**config.mk**
```make
export PLATFORM = asap7
export DESIGN_NAME = alu_iterative_exec
export DESIGN_NICKNAME = d
export VERILOG_FILES = /design/src/rtl/alu_iterative_exec_pkg.sv /design/src/rtl/alu_iterative_exec_comb_ops.sv /design/src/rtl/alu_iterative_exec.sv
export SDC_FILE = /design/constraint.sdc
export NUM_CORES = 1
export LEC_CHECK = 0
export BUFFER_PORTS_ARGS = -buffer_cell BUFx2_ASAP7_75t_R
export CAP_MARGIN = 15
export CORE_MARGIN = 1
export CORE_UTILIZATION = 25
export CORNER = TC
export DETAILED_ROUTE_END_ITERATION = 8
export GPL_TIMING_DRIVEN = 0
export PLACE_DENSITY = 0.42
export SLEW_MARGIN = 10
export SYNTH_ARGS = -nofsm -noshare
export SYNTH_HDL_FRONTEND = slang
export SYNTH_SLANG_ARGS = --single-unit
```
**constraint.sdc**
```tcl
# times in ps, capacitances in fF
create_clock -name clk -period 660 [get_ports clk]
set_input_delay 66 -clock clk [delete_from_list [all_inputs] [get_ports clk]]
set_output_delay 66 -clock clk [all_outputs]
set_load 0.5 [all_outputs]
```
**src/rtl/alu_iterative_exec_pkg.sv**
```systemverilog
// Shared op codes, FSM state type and decode helpers for the iterative execute unit.
// Codes follow the RV32I {funct7[5], funct3} packing used by the ALU decoder.
package alu_iterative_exec_pkg;

    localparam logic [3:0] ALU_ADD  = 4'b0000;
    localparam logic [3:0] ALU_SLL  = 4'b0001;
    localparam logic [3:0] ALU_SLT  = 4'b0010;
    localparam logic [3:0] ALU_SLTU = 4'b0011;
    localparam logic [3:0] ALU_XOR  = 4'b0100;
    localparam logic [3:0] ALU_SRL  = 4'b0101;
    localparam logic [3:0] ALU_OR   = 4'b0110;
    localparam logic [3:0] ALU_AND  = 4'b0111;
    localparam logic [3:0] ALU_SUB  = 4'b1000;
    localparam logic [3:0] ALU_SRA  = 4'b1101;

    typedef enum logic {
        IDLE  = 1'b0,
        SHIFT = 1'b1
    } state_t;

    function automatic logic is_shift_op(input logic [3:0] op);
        return (op == ALU_SLL) || (op == ALU_SRL) || (op == ALU_SRA);
    endfunction

endpackage

```
**src/rtl/alu_iterative_exec_comb_ops.sv**
```systemverilog
// Single-cycle ops (ADD/SUB/AND/OR/XOR/SLT/SLTU) plus legal-code detection.
// Shift codes are reported legal here but return 0; the top sequences them.
module alu_comb_ops
    import alu_iterative_exec_pkg::*;
#(
    parameter int XLEN = 32
) (
    input  logic [3:0]      op,
    input  logic [XLEN-1:0] a,
    input  logic [XLEN-1:0] b,
    output logic [XLEN-1:0] res,
    output logic            legal
);

    always_comb begin
        res   = '0;
        legal = 1'b1;
        case (op)
            ALU_ADD:  res = a + b;
            ALU_SUB:  res = a - b;
            ALU_AND:  res = a & b;
            ALU_OR:   res = a | b;
            ALU_XOR:  res = a ^ b;
            ALU_SLT:  res = {{(XLEN-1){1'b0}}, ($signed(a) < $signed(b))};
            ALU_SLTU: res = {{(XLEN-1){1'b0}}, (a < b)};
            ALU_SLL, ALU_SRL, ALU_SRA: res = '0;
            default:  legal = 1'b0;
        endcase
    end

endmodule

```
**src/rtl/alu_iterative_exec.sv**
```systemverilog
// Multi-cycle execute unit: logic/arith ops in 1 cycle, shifts via 1-bit/cycle serial shifter (s+1 cycles).
// start is sampled only while busy=0; requests during a shift are dropped.
module alu_iterative_exec
    import alu_iterative_exec_pkg::*;
#(
    parameter int XLEN = 32
) (
    input  logic            clk,
    input  logic            rst,
    input  logic            start,
    input  logic [3:0]      alu_control,
    input  logic [XLEN-1:0] a,
    input  logic [XLEN-1:0] b,
    output logic            busy,
    output logic            done,
    output logic [XLEN-1:0] result,
    output logic            zero,
    output logic            illegal
);

    localparam int SW = $clog2(XLEN);

    state_t          state, state_nxt;
    logic [XLEN-1:0] sh_reg, sh_next, comb_res;
    logic [SW-1:0]   cnt, shamt;
    logic [3:0]      op_q;
    logic            comb_legal, start_shift;

    alu_comb_ops #(.XLEN(XLEN)) u_comb (
        .op    (alu_control),
        .a     (a),
        .b     (b),
        .res   (comb_res),
        .legal (comb_legal)
    );

    assign shamt       = b[SW-1:0];
    assign start_shift = is_shift_op(alu_control) && (shamt != '0);
    assign busy        = (state == SHIFT);

    // SRA keeps the sign bit in place, so the MSB always holds the original bit XLEN-1.
    always_comb begin
        case (op_q)
            ALU_SLL: sh_next = {sh_reg[XLEN-2:0], 1'b0};
            ALU_SRL: sh_next = {1'b0, sh_reg[XLEN-1:1]};
            default: sh_next = {sh_reg[XLEN-1], sh_reg[XLEN-1:1]};
        endcase
    end

    always_comb begin
        state_nxt = state;
        case (state)
            IDLE:    if (start && start_shift) state_nxt = SHIFT;
            SHIFT:   if (cnt == SW'(1)) state_nxt = IDLE;
            default: state_nxt = IDLE;
        endcase
    end

    always_ff @(posedge clk) begin
        if (rst) state <= IDLE;
        else     state <= state_nxt;
    end

    always_ff @(posedge clk) begin
        if (rst) begin
            sh_reg  <= '0;
            cnt     <= '0;
            op_q    <= ALU_ADD;
            done    <= 1'b0;
            result  <= '0;
            zero    <= 1'b1;
            illegal <= 1'b0;
        end else begin
            done <= 1'b0;
            case (state)
                IDLE: begin
                    if (start) begin
                        if (start_shift) begin
                            sh_reg <= a;
                            cnt    <= shamt;
                            op_q   <= alu_control;
                        end else if (is_shift_op(alu_control)) begin
                            result  <= a;
                            zero    <= (a == '0);
                            illegal <= 1'b0;
                            done    <= 1'b1;
                        end else begin
                            result  <= comb_res;
                            zero    <= (comb_res == '0);
                            illegal <= ~comb_legal;
                            done    <= 1'b1;
                        end
                    end
                end
                SHIFT: begin
                    sh_reg <= sh_next;
                    cnt    <= cnt - SW'(1);
                    if (cnt == SW'(1)) begin
                        result  <= sh_next;
                        zero    <= (sh_next == '0);
                        illegal <= 1'b0;
                        done    <= 1'b1;
                    end
                end
                default: ;
            endcase
        end
    end

endmodule
```
==> results of run 1 <==
-- layout by cell type, fill, tap and decap left out, types with 3 or more instances in the layout --
cell,synthesis,layout
BUFx3,11,11
DFFHQNx1,77,77
AOI22x1,4,4
OA211x2,65,65
NOR3x1,4,4
OR2x2,33,33
NOR2x1,47,47
OR4x1,25,25
AOI211x1,28,28
AOI221x1,5,5
OA21x2,110,110
OA22x2,6,6
AO32x1,9,9
AO22x1,5,5
OR5x1,13,13
AO31x2,16,16
AOI21x1,22,22
AND3x1,78,78
AND5x1,6,6
BUFx8,0,9
OR3x1,46,46
INVx1,131,131
NAND2x1,72,72
MAJx2,51,51
AND2x2,93,93
AO221x1,40,40
OAI21x1,41,41
AND4x1,27,27
OA31x2,3,3
XNOR2x2,37,37
AO21x1,210,210
AO211x2,5,5
XOR2x2,40,40
BUFx2,108,188
-- how the worst min path moves through the flow --
stage / startpoint / endpoint / slack [ps] / depth (start not counted)
2_1_floorplan: result[2]$_SDFFE_PP0P_ / result[2]$_SDFFE_PP0P_ / 56 / 1
3_3_place_gp: result[4]$_SDFFE_PP0P_ / result[4]$_SDFFE_PP0P_ / 59 / 1
3_5_place_dp: result[2]$_SDFFE_PP0P_ / result[2]$_SDFFE_PP0P_ / 60 / 1
4_1_cts: rst / done$_SDFF_PP0_ / 45 / 3
5_1_grt: rst / done$_SDFF_PP0_ / 46 / 3
6_report: rst / done$_SDFF_PP0_ / 48 / 3
-- worst reg2reg max path, stage by stage (launching register included) --
cell      delay (ps)
DFFHQNx1          58
AND3x1            32
NAND2x1           39
BUFx2             49
BUFx2             46
AO21x1            36
OAI21x1           12
AO21x1            29
OA211x2           37
-- Yosys cell counts, drive strengths merged (37+ instances only) --
| cell | n |
|---|---|
| XNOR2 | 37 |
| INV | 131 |
| NAND2 | 72 |
| NOR2 | 48 |
| OR3 | 46 |
| OAI21 | 41 |
| AND2 | 94 |
| AND3 | 78 |
| BUF | 121 |
| MAJ | 51 |
| OA211 | 65 |
| AO221 | 40 |
| XOR2 | 40 |
| DFFHQN | 77 |
| AO21 | 210 |
| OA21 | 110 |
-- per-layer routing --
| layer | vias to the layer above | track usage, % | part of all wire, % |
|---|---|---|---|
| M1 | 5537 | - | - |
| M2 | 8645 | 22.68 | 42 |
| M3 | 896 | 19.08 | 48 |
| M4 | 111 | 1.909 | 7.3 |
| M5 | 0 | 1.903 | 2.5 |
| M6 | 0 | 0 | 0 |
| M7 | - | 0 | 0 |
-- stage by stage --
stage / std cells / util [%] / area (um2) / total power [W] / hold slack [ps]
2_1_floorplan: 1481 / - / 163.9 / 0.0004225 / 56.38
3_3_place_gp: 1797 / 27.24 / 176.6 / 0.0004837 / 59.23
3_5_place_dp: 1797 / 27.24 / 176.6 / 0.0004839 / 59.76
4_1_cts: 1813 / 27.67 / 179.4 / 0.0006168 / 45.09
5_1_grt: 1813 / 27.67 / 179.4 / 0.0006357 / 45.81
6_report: 1813 / 27.67 / 179.4 / 0.0006159 / 48.03
-- kinds of logic after synthesis --
kind of cell / count (synthesis) / share of synthesized area (%)
compound gates: 574 / 40.23
xor+xnor: 77 / 7.536
fa+ha+maj: 53 / 4.333
buf+inv: 252 / 9.138
flops: 77 / 13.70
simple gates: 448 / 25.06
-- power by group through the flow --
stage	Sequential, W	Clock [W]	Combinational [W]
2_1_floorplan	0.000165	0	0.000258
3_3_place_gp	0.000167	0	0.000317
3_5_place_dp	0.000167	0	0.000317
4_1_cts	0.000162	0.000137	0.000318
5_1_grt	0.000163	0.000141	0.000331
6_report	0.000162	0.000135	0.000318
-- final cells by class --
type	instances	share of cell area (%)
well taps	236	3.837
flip-flops and latches	77	12.52
plain buffers	121	5.154
multi-input cells	1152	70.49
repair buffers	80	3.252
clock buffers	13	1.414
inverters	131	3.195
clock inverters	3	0.1382
==> flow_summary_export.csv, run 1 <==
group,metric,value,unit
grt,grt_max_degree,14,
synth,synth_async_sr_flop_share,0,%
placed_design,gp_congestion,0.6074,
critical_path,cp_slowest_cell,"OR5x1",
floorplanning,rows,94,
synth,syn_area,163.9,um2
critical_path,worstSetupEndpointType,"register",
synth,netlist.area_leader.share,13.70,%
power,intPower,0.0003858,W
floorplanning,start_util,25.28,%
synth,ys_seq_area_share,13.70,%
critical_path,max_stage_delay,54,ps
clocking,cts_sinks,77,
critical_path,path_class,"in -> reg",
critical_path,reg2reg_from,"op_q[3]$_SDFFE_PP0P_",
floorplanning,fp.dieH,27.60,um
power,switching_share,37.34,%
clocking,path_clk_slew,16,ps
power,netSwitchingPower,0.0002300,W
clocking,post_cts_resized,0,
power,p_leak,146.2,nW
synth,ys_ff_latch,77,
final_layout,antenna_cells,0,
final_layout,fillers,3229,
route,drtAntennaViolNets,0,
timing,drv_slew,0,
power,seqPwrFrac,26.4,%
synth,postSynthCellCount,1481,
final_layout,drive_gt1_share,43.18,%
job,maxCapViolCount,0,
clocking,clk_path_buf_depth,2,
route,m2_length,2609,um
synth,synth.area.top_cells,"DFFHQNx1 14%, AO21x1 11%, OA21x2 6.9%",
grt,grt.overflow.total,0,
status,outcome,"complete, no violations",
route,routed_wl,6179,um
critical_path,critPathBufInv,3,
timing,max_slew_margin,56.03,%
power,powerDensity,3434,nW/um2
clocking,cts_hold_buf,0,
synth,synth_top_area_cell,"DFFHQNx1",
placed_design,dpl_worst_slack,1.960,ps
clocking,cts_buffers,9,
timing,fmax,1.653,GHz
clocking,cts_tree,"done",
timing,skew,3.888,ps
critical_path,crit_required,702,ps
critical_path,worstSetupPathDepth,16,
timing,rsz0062_at_grt,"no",
route,drt-pass1-iter-count,4,
grt,grt_pass1_vias,13030,
synth,syn-mean-instance-area,0.1106,um2
clocking,postCtsSetupRepairBufs,0,
critical_path,worst-path-max-fanout,8,
route,dr_wl_m3,2961,um
synth,yosys_most_used_dff,"DFFHQNx1",
timing,post-route-period-util,91.68,%
route,drc_errors,0,
floorplanning,core,648.3,um2
synth,ys_types,42,
final_layout,multi_input_area,126.4,um2
critical_path,reg2reg_to,"result[29]$_SDFFE_PP0P_",
clocking,htreeDepth,3,
grt,grt_pass1_wl,8637,um
floorplanning,dieArea,761.8,um2
critical_path,cp_cell_sequence,"BUFx2 -> NAND2x1 -> INVx1 -> FAx1 -> INVx1 -> MAJx2 -> OA211x2 -> OR2x2 -> AOI221x1 -> XNOR2x2 -> AO221x1 -> OR5x1 -> OR5x1 -> OR5x1 -> OR4x1 -> AOI21x1",
critical_path,startpoint,"a[0]",
timing,worst_slack,54.92,ps
power,combPwrFrac,51.7,%
final_layout,ff_latch_area,22.45,um2
final_layout,syn2layout_area_growth,9.458,%
critical_path,cpLargestDelayFamily,"simple AND/OR/NAND/NOR gates",
critical_path,crit_path_frequent_cell,"OR5x1",
critical_path,crit_arrival,647,ps
power,vdd_drop_max,1.193,mV
placed_design,io_buffers,80,
power,power_frac_clock,22.0,%
placed_design,dpl.hpwl,4992,um
route,vias_per_cell,8.378,
clocking,cts_root_buffer,"BUFx8",
critical_path,reg2reg_depth,8,
timing,finalHoldViolations,0,
hold_path,hp-class,"in -> reg",
timing,setup_tns,0,ps
critical_path,crit_end,"zero$_SDFFE_PP1P_",
final_layout,fin_nets,1645,
timing,tightestPinTransition,140.7,ps
synth,synth-warning-count,1,
route,drtIter0Drc,322,
timing,min_period,605.1,ps
grt,grtUsageTotal,9.413,%
floorplanning,ios,107,
synth,syn_nets,1554,
clocking,insertion_delay,57,ps
critical_path,start_kind,"primary input",
critical_path,ff2ff_setup_slack,317,ps
route,vias,15190,
floorplanning,dieWidth,27.60,um
timing,setup-violations-final,0,
route,route.m4.wl,453,um
route,wl_per_cell,3.408,um
(Power assumes the default switching activity.)
==> run 2, diff against run 1 <==
--- a/config.mk
+++ b/config.mk
@@ -12,7 +12,7 @@
 export CORNER = TC
 export DETAILED_ROUTE_END_ITERATION = 8
 export GPL_TIMING_DRIVEN = 0
-export PLACE_DENSITY = 0.42
+export PLACE_DENSITY = 0.53
 export SLEW_MARGIN = 10
 export SYNTH_ARGS = -nofsm -noshare
 export SYNTH_HDL_FRONTEND = slang
==> run 2 against run 1 <==
Net effect:
- setup slack improved by 17 ps
- via count shrank 0.93%
- final area increased by 0.41%
- final cell count is the same
- global-route usage down 0.70 points
==> flow_summary_export.csv, run 2 (synthesis gave the netlist of run 1 again) <==
group,metric,value,unit
final_layout,final_cells,1813,
floorplanning,dieWidth,27.60,um
critical_path,worst-path-max-fanout,8,
timing,min_period,588.3,ps
power,netSwitchingPower,0.0002329,W
floorplanning,dieArea,761.8,um2
clocking,insertion_delay,57,ps
critical_path,start_kind,"primary input",
clocking,cts_root_buffer,"BUFx8",
placed_design,io_buffers,80,
critical_path,path_class,"in -> reg",
route,wl_per_cell,3.172,um
clocking,cts_tree,"done",
grt,grt_pass1_wl,8165,um
timing,post-route-period-util,89.13,%
route,routed_wl,5751,um
power,intPower,0.0003937,W
clocking,cts_sinks,77,
final_layout,fillers,3130,
timing,setup-violations-final,0,
grt,grt.overflow.total,0,
final_layout,syn2layout_area_growth,9.912,%
critical_path,crit_required,702,ps
final_layout,final_common_cell,"AO21x1",
timing,fmax,1.700,GHz
placed_design,dpl.hpwl,4653,um
floorplanning,rows,94,
final_layout,drive_gt1_share,43.18,%
critical_path,worstSetupEndpointType,"register",
placed_design,gp_congestion,0.6054,
grt,grtUsageTotal,8.712,%
power,p_leak,146.8,nW
clocking,cts_buffers,9,
floorplanning,fp.dieH,27.60,um
power,powerDensity,3480,nW/um2
clocking,post_cts_resized,0,
clocking,htreeDepth,3,
grt,grt_pass1_vias,12980,
timing,skew,4.608,ps
route,vias,15050,
timing,setup_tns,0,ps
timing,finalHoldViolations,0,
clocking,cts_hold_buf,0,
floorplanning,core,648.3,um2
power,power_frac_clock,23.8,%
route,vias_per_cell,8.300,
job,maxCapViolCount,0,
grt,grt_max_degree,16,
floorplanning,start_util,25.28,%
timing,rsz0062_at_grt,"no",
placed_design,dp.cells,1797,
status,outcome,"complete, no violations",
route,drtAntennaViolNets,0,
timing,drv_slew,0,
hold_path,hp-class,"in -> reg",
power,seqPwrFrac,25.9,%
timing,tightestPinTransition,136.1,ps
route,drc_errors,0,
critical_path,crit_arrival,631,ps
power,combPwrFrac,50.3,%
route,drt-pass1-iter-count,4,
floorplanning,ios,107,
clocking,clk_path_buf_depth,2,
route,drtIter0Drc,393,
clocking,postCtsSetupRepairBufs,0,
final_layout,final_cell_mix,"210 x AO21x1, 188 x BUFx2, 131 x INVx1",
clocking,path_clk_slew,19,ps
final_layout,antenna_cells,0,
power,switching_share,37.16,%
final_layout,fin_nets,1645,
timing,max_slew_margin,57.46,%
power,vdd_drop_max,1.372,mV
[run 2: worst max-delay path, stage by stage]
cell      delay (ps)
BUFx2             27
NAND2x1           22
INVx1             18
FAx1              39
INVx1             26
MAJx2             35
OA211x2           37
OR2x2             30
AOI221x1          34
XNOR2x2           43
AO221x1           35
OR5x1             50
OR5x1             48
OR5x1             52
OR4x1             49
AOI21x1           14
[run 2: stage by stage]
step                power [W]  worst slack [ps]  hold slack [ps]  utilization [%]  area (um2)
floorplan           0.0004225             75.98            56.38                -       163.9
global placement    0.0004789             10.67            58.48            27.24       176.6
detailed placement  0.0004796             10.75            58.42            27.24       176.6
CTS                 0.0006247             73.82            43.27            27.78       180.1
global route        0.0006428             56.49            44.31            27.78       180.1
finish              0.0006267             71.74            45.45            27.78       180.1
[run 2: layout make-up]
class	count	area (um2)	share of cell area, %
multi-input cells	1152	126.4	70.20
flip-flops and latches	77	22.45	12.47
plain buffers	121	9.244	5.132
well taps	236	6.882	3.821
repair buffers	80	5.832	3.238
inverters	131	5.730	3.181
clock buffers	12	2.654	1.473
clock inverters	4	0.8748	0.4857
[run 2: path summary, 6_finish.rpt]
path                     startpoint                       to  slack, ps  depth (start not counted)
max                            a[0]        zero$_SDFFE_PP1P_         72                         16
min                             rst          done$_SDFF_PP0_         45                          3
max reg2reg    op_q[3]$_SDFFE_PP0P_  result[29]$_SDFFE_PP0P_        320                          8
min reg2reg  result[2]$_SDFFE_PP0P_   result[2]$_SDFFE_PP0P_         58                          1
[run 2: power groups by stage]
stage	combinational (W)	sequential [W]	clock, W
floorplan	0.000258	0.000165	0
finish	0.000315	0.000162	0.000149
detailed placement	0.000313	0.000167	0
global route	0.000327	0.000162	0.000153
CTS	0.000313	0.000162	0.000149
global placement	0.000312	0.000167	0
[run 2: metal layers]
metal  global-route usage, %  vias to the layer above  routed length (um)
M6                         0                        0                   5
M3                     17.16                     1005                2700
M4                     2.408                      118                 628
M2                     20.83                     8381                2245
M1                         -                     5537                   -
M5                     1.945                        6                 170
M7                         0                        -                   0
==> run 3, diff against run 2 <==
--- a/config.mk
+++ b/config.mk
@@ -12,7 +12,8 @@
 export CORNER = TC
 export DETAILED_ROUTE_END_ITERATION = 8
 export GPL_TIMING_DRIVEN = 0
-export PLACE_DENSITY = 0.53
+export PLACE_DENSITY = 0.55
+export RECOVER_POWER = 100
 export SLEW_MARGIN = 10
 export SYNTH_ARGS = -nofsm -noshare
 export SYNTH_HDL_FRONTEND = slang
==> constraint.sdc (replaced) <==
# times in ps, capacitances in fF
create_clock -name clk -period 525 [get_ports clk]
set_input_delay 52.5 -clock clk [delete_from_list [all_inputs] [get_ports clk]]
set_output_delay 52.5 -clock clk [all_outputs]
set_load 0.5 [all_outputs]
==> run 3 against run 2 <==
Net effect:
- sequential share of layout area decreased by 0.10 points
- final cell count increased by 0.50%
- utilization increased by 0.23 points
- hold slack got worse by 14 ps
- critical path depth decreased by 2
- clock skew decreased by 1.4 ps
- wire length decreased by 0.52%
- critical endpoint unchanged
==> flow_summary_export.csv, run 3 (synthesis gave the netlist of run 1 again) <==
group,metric,value,unit
status,outcome,"complete, no violations",
final_layout,final_common_cell,"AO21x1",
placed_design,io_buffers,80,
timing,worst_slack,0.3467,ps
placed_design,gp_congestion,0.6072,
clocking,cts_sinks,77,
clocking,insertion_delay,57,ps
grt,m4_usage,2.434,%
grt,grt.overflow.total,0,
timing,timing.hold.ws,30.99,ps
power,power_frac_clock,24.8,%
timing,post-route-period-util,99.93,%
route,drc_errors,0,
critical_path,cp_slowest_cell,"OR5x1",
grt,use_m2,20.65,%
final_layout,post-route-util,28.01,%
floorplanning,fp.dieH,27.60,um
placed_design,dp.cells,1797,
floorplanning,ios,107,
floorplanning,core,648.3,um2
grt,m3_usage,16.75,%
grt,grtUsageTotal,8.666,%
critical_path,crit_arrival,569,ps
grt,grt_pass1_vias,13150,
critical_path,worstSetupEndpointType,"register",
grt,grt_pass1_wl,8091,um
power,powerDensity,4428,nW/um2
power,vdd_drop_max,2.437,mV
timing,skew,3.204,ps
clocking,cts_root_buffer,"BUFx8",
final_layout,final_cell_mix,"210 x AO21x1, 184 x BUFx2, 128 x INVx1",
power,combPwrFrac,49.8,%
timing,fmax,1.906,GHz
final_layout,fin_nets,1654,
route,drt-pass1-iter-count,4,
clocking,cts_tree,"done",
critical_path,cp_cell_sequence,"BUFx3 -> XOR2x2 -> BUFx3 -> AND3x1 -> AO31x2 -> AOI221x1 -> OA21x2 -> OAI21x1 -> XNOR2x2 -> AO221x1 -> OR5x1 -> OR5x1 -> OR4x1 -> AOI21x1",
timing,max_slew_margin,57.82,%
grt,grt_max_degree,16,
timing,tightestPinTransition,135.0,ps
critical_path,path_class,"in -> reg",
timing,finalHoldViolations,0,
critical_path,start_kind,"primary input",
route,wl_per_cell,3.140,um
floorplanning,dieArea,761.8,um2
final_layout,final_cells,1822,
timing,min_period,524.7,ps
critical_path,worst-path-max-fanout,10,
power,seqPwrFrac,25.3,%
placed_design,dpl_worst_slack,-94.74,ps
grt,busiest_layer,"M2",
final_layout,fillers,3120,
route,drtIter0Drc,462,
route,vias,15320,
placed_design,dpl.hpwl,4615,um
final_layout,antenna_cells,0,
timing,setup-violations-final,0,
final_layout,drive_gt1_share,43.88,%
critical_path,cpLargestDelayFamily,"compound AO/OA/AOI/OAI gates",
power,switching_share,36.67,%
route,routed_wl,5721,um
critical_path,max_stage_delay,55,ps
clocking,cts_buffers,9,
critical_path,crit_required,569,ps
route,drtAntennaViolNets,0,
hold_path,hp-class,"in -> reg",
clocking,clk_path_buf_depth,2,
route,vias_per_cell,8.408,
clocking,path_clk_slew,20,ps
floorplanning,dieWidth,27.60,um
final_layout,syn2layout_area_growth,10.83,%
floorplanning,start_util,25.28,%
floorplanning,rows,94,
power,netSwitchingPower,0.0002949,W
job,maxCapViolCount,0,
clocking,htreeDepth,3,
power,p_leak,149.4,nW
clocking,cts_hold_buf,0,
power,intPower,0.0005092,W
critical_path,critPathBufInv,2,
timing,drv_slew,0,
==> run 3: per-stage QoR <==
stage	instance area, um2	total power [W]	TNS, ps
2_1_floorplan	164.1	0.0005316	-2.713
5_1_grt	181.6	0.0008253	-0.01588
3_5_place_dp	176.8	0.0006030	-103.5
3_3_place_gp	176.8	0.0006017	-95.81
4_1_cts	181.4	0.0008001	-0.01033
6_report	181.6	0.0008042	0
==> run 3: final timing paths <==
check | startpoint | endpoint | slack (ps) | depth (start not counted)
worst max-delay path | a[5] | zero$_SDFFE_PP1P_ | 0.3 | 14
worst min-delay path | rst | done$_SDFF_PP0_ | 31 | 3
worst max register to register | op_q[0]$_SDFFE_PP0P_ | result[29]$_SDFFE_PP0P_ | 190 | 9
worst min register to register | result[2]$_SDFFE_PP0P_ | result[2]$_SDFFE_PP0P_ | 59 | 1
==> run 3: tightest hold or removal path, stage by stage <==
cell,delay (ps)
BUFx2,16
INVx1,11
AND2x2,22
==> run 3: cell type report <==
| class | count | area [um2] | area share [%] |
|---|---|---|---|
| Sequential cell | 77 | 22.45 | 12.36 |
| Timing Repair Buffer | 89 | 6.823 | 3.757 |
| Clock buffer | 12 | 2.887 | 1.590 |
| Multi-Input combinational cell | 1152 | 126.7 | 69.76 |
| Buffer | 121 | 9.448 | 5.202 |
| Clock inverter | 4 | 0.6561 | 0.3613 |
| Inverter | 131 | 5.774 | 3.179 |
| Tap cell | 236 | 6.882 | 3.789 |
==> run 3: per-layer routing <==
layer  part of all wire (%)  vias up  wire length (um)
M1                        -     5555                 -
M2                       39     8495              2234
M3                       46     1125              2633
M4                       11      142               628
M5                      3.9        2               224
M6                        0        0                 0
M7                        0        -                 0
==> run 3: repair_timing <==
item                       in CTS  in global routing
setup buffers                   7                  2
pin swaps                      19                 10
setup endpoints to repair       1                  1
resized for setup              11                  1
==> run 3: power groups by stage <==
stage	logic, W	clock network (W)	registers, W
after floorplan	0.000324	0	0.000207
after global placement	0.000392	0	0.000210
after detailed placement	0.000393	0	0.000210
after CTS	0.000397	0.000200	0.000204
after global routing	0.000415	0.000206	0.000204
final	0.000401	0.000200	0.000204
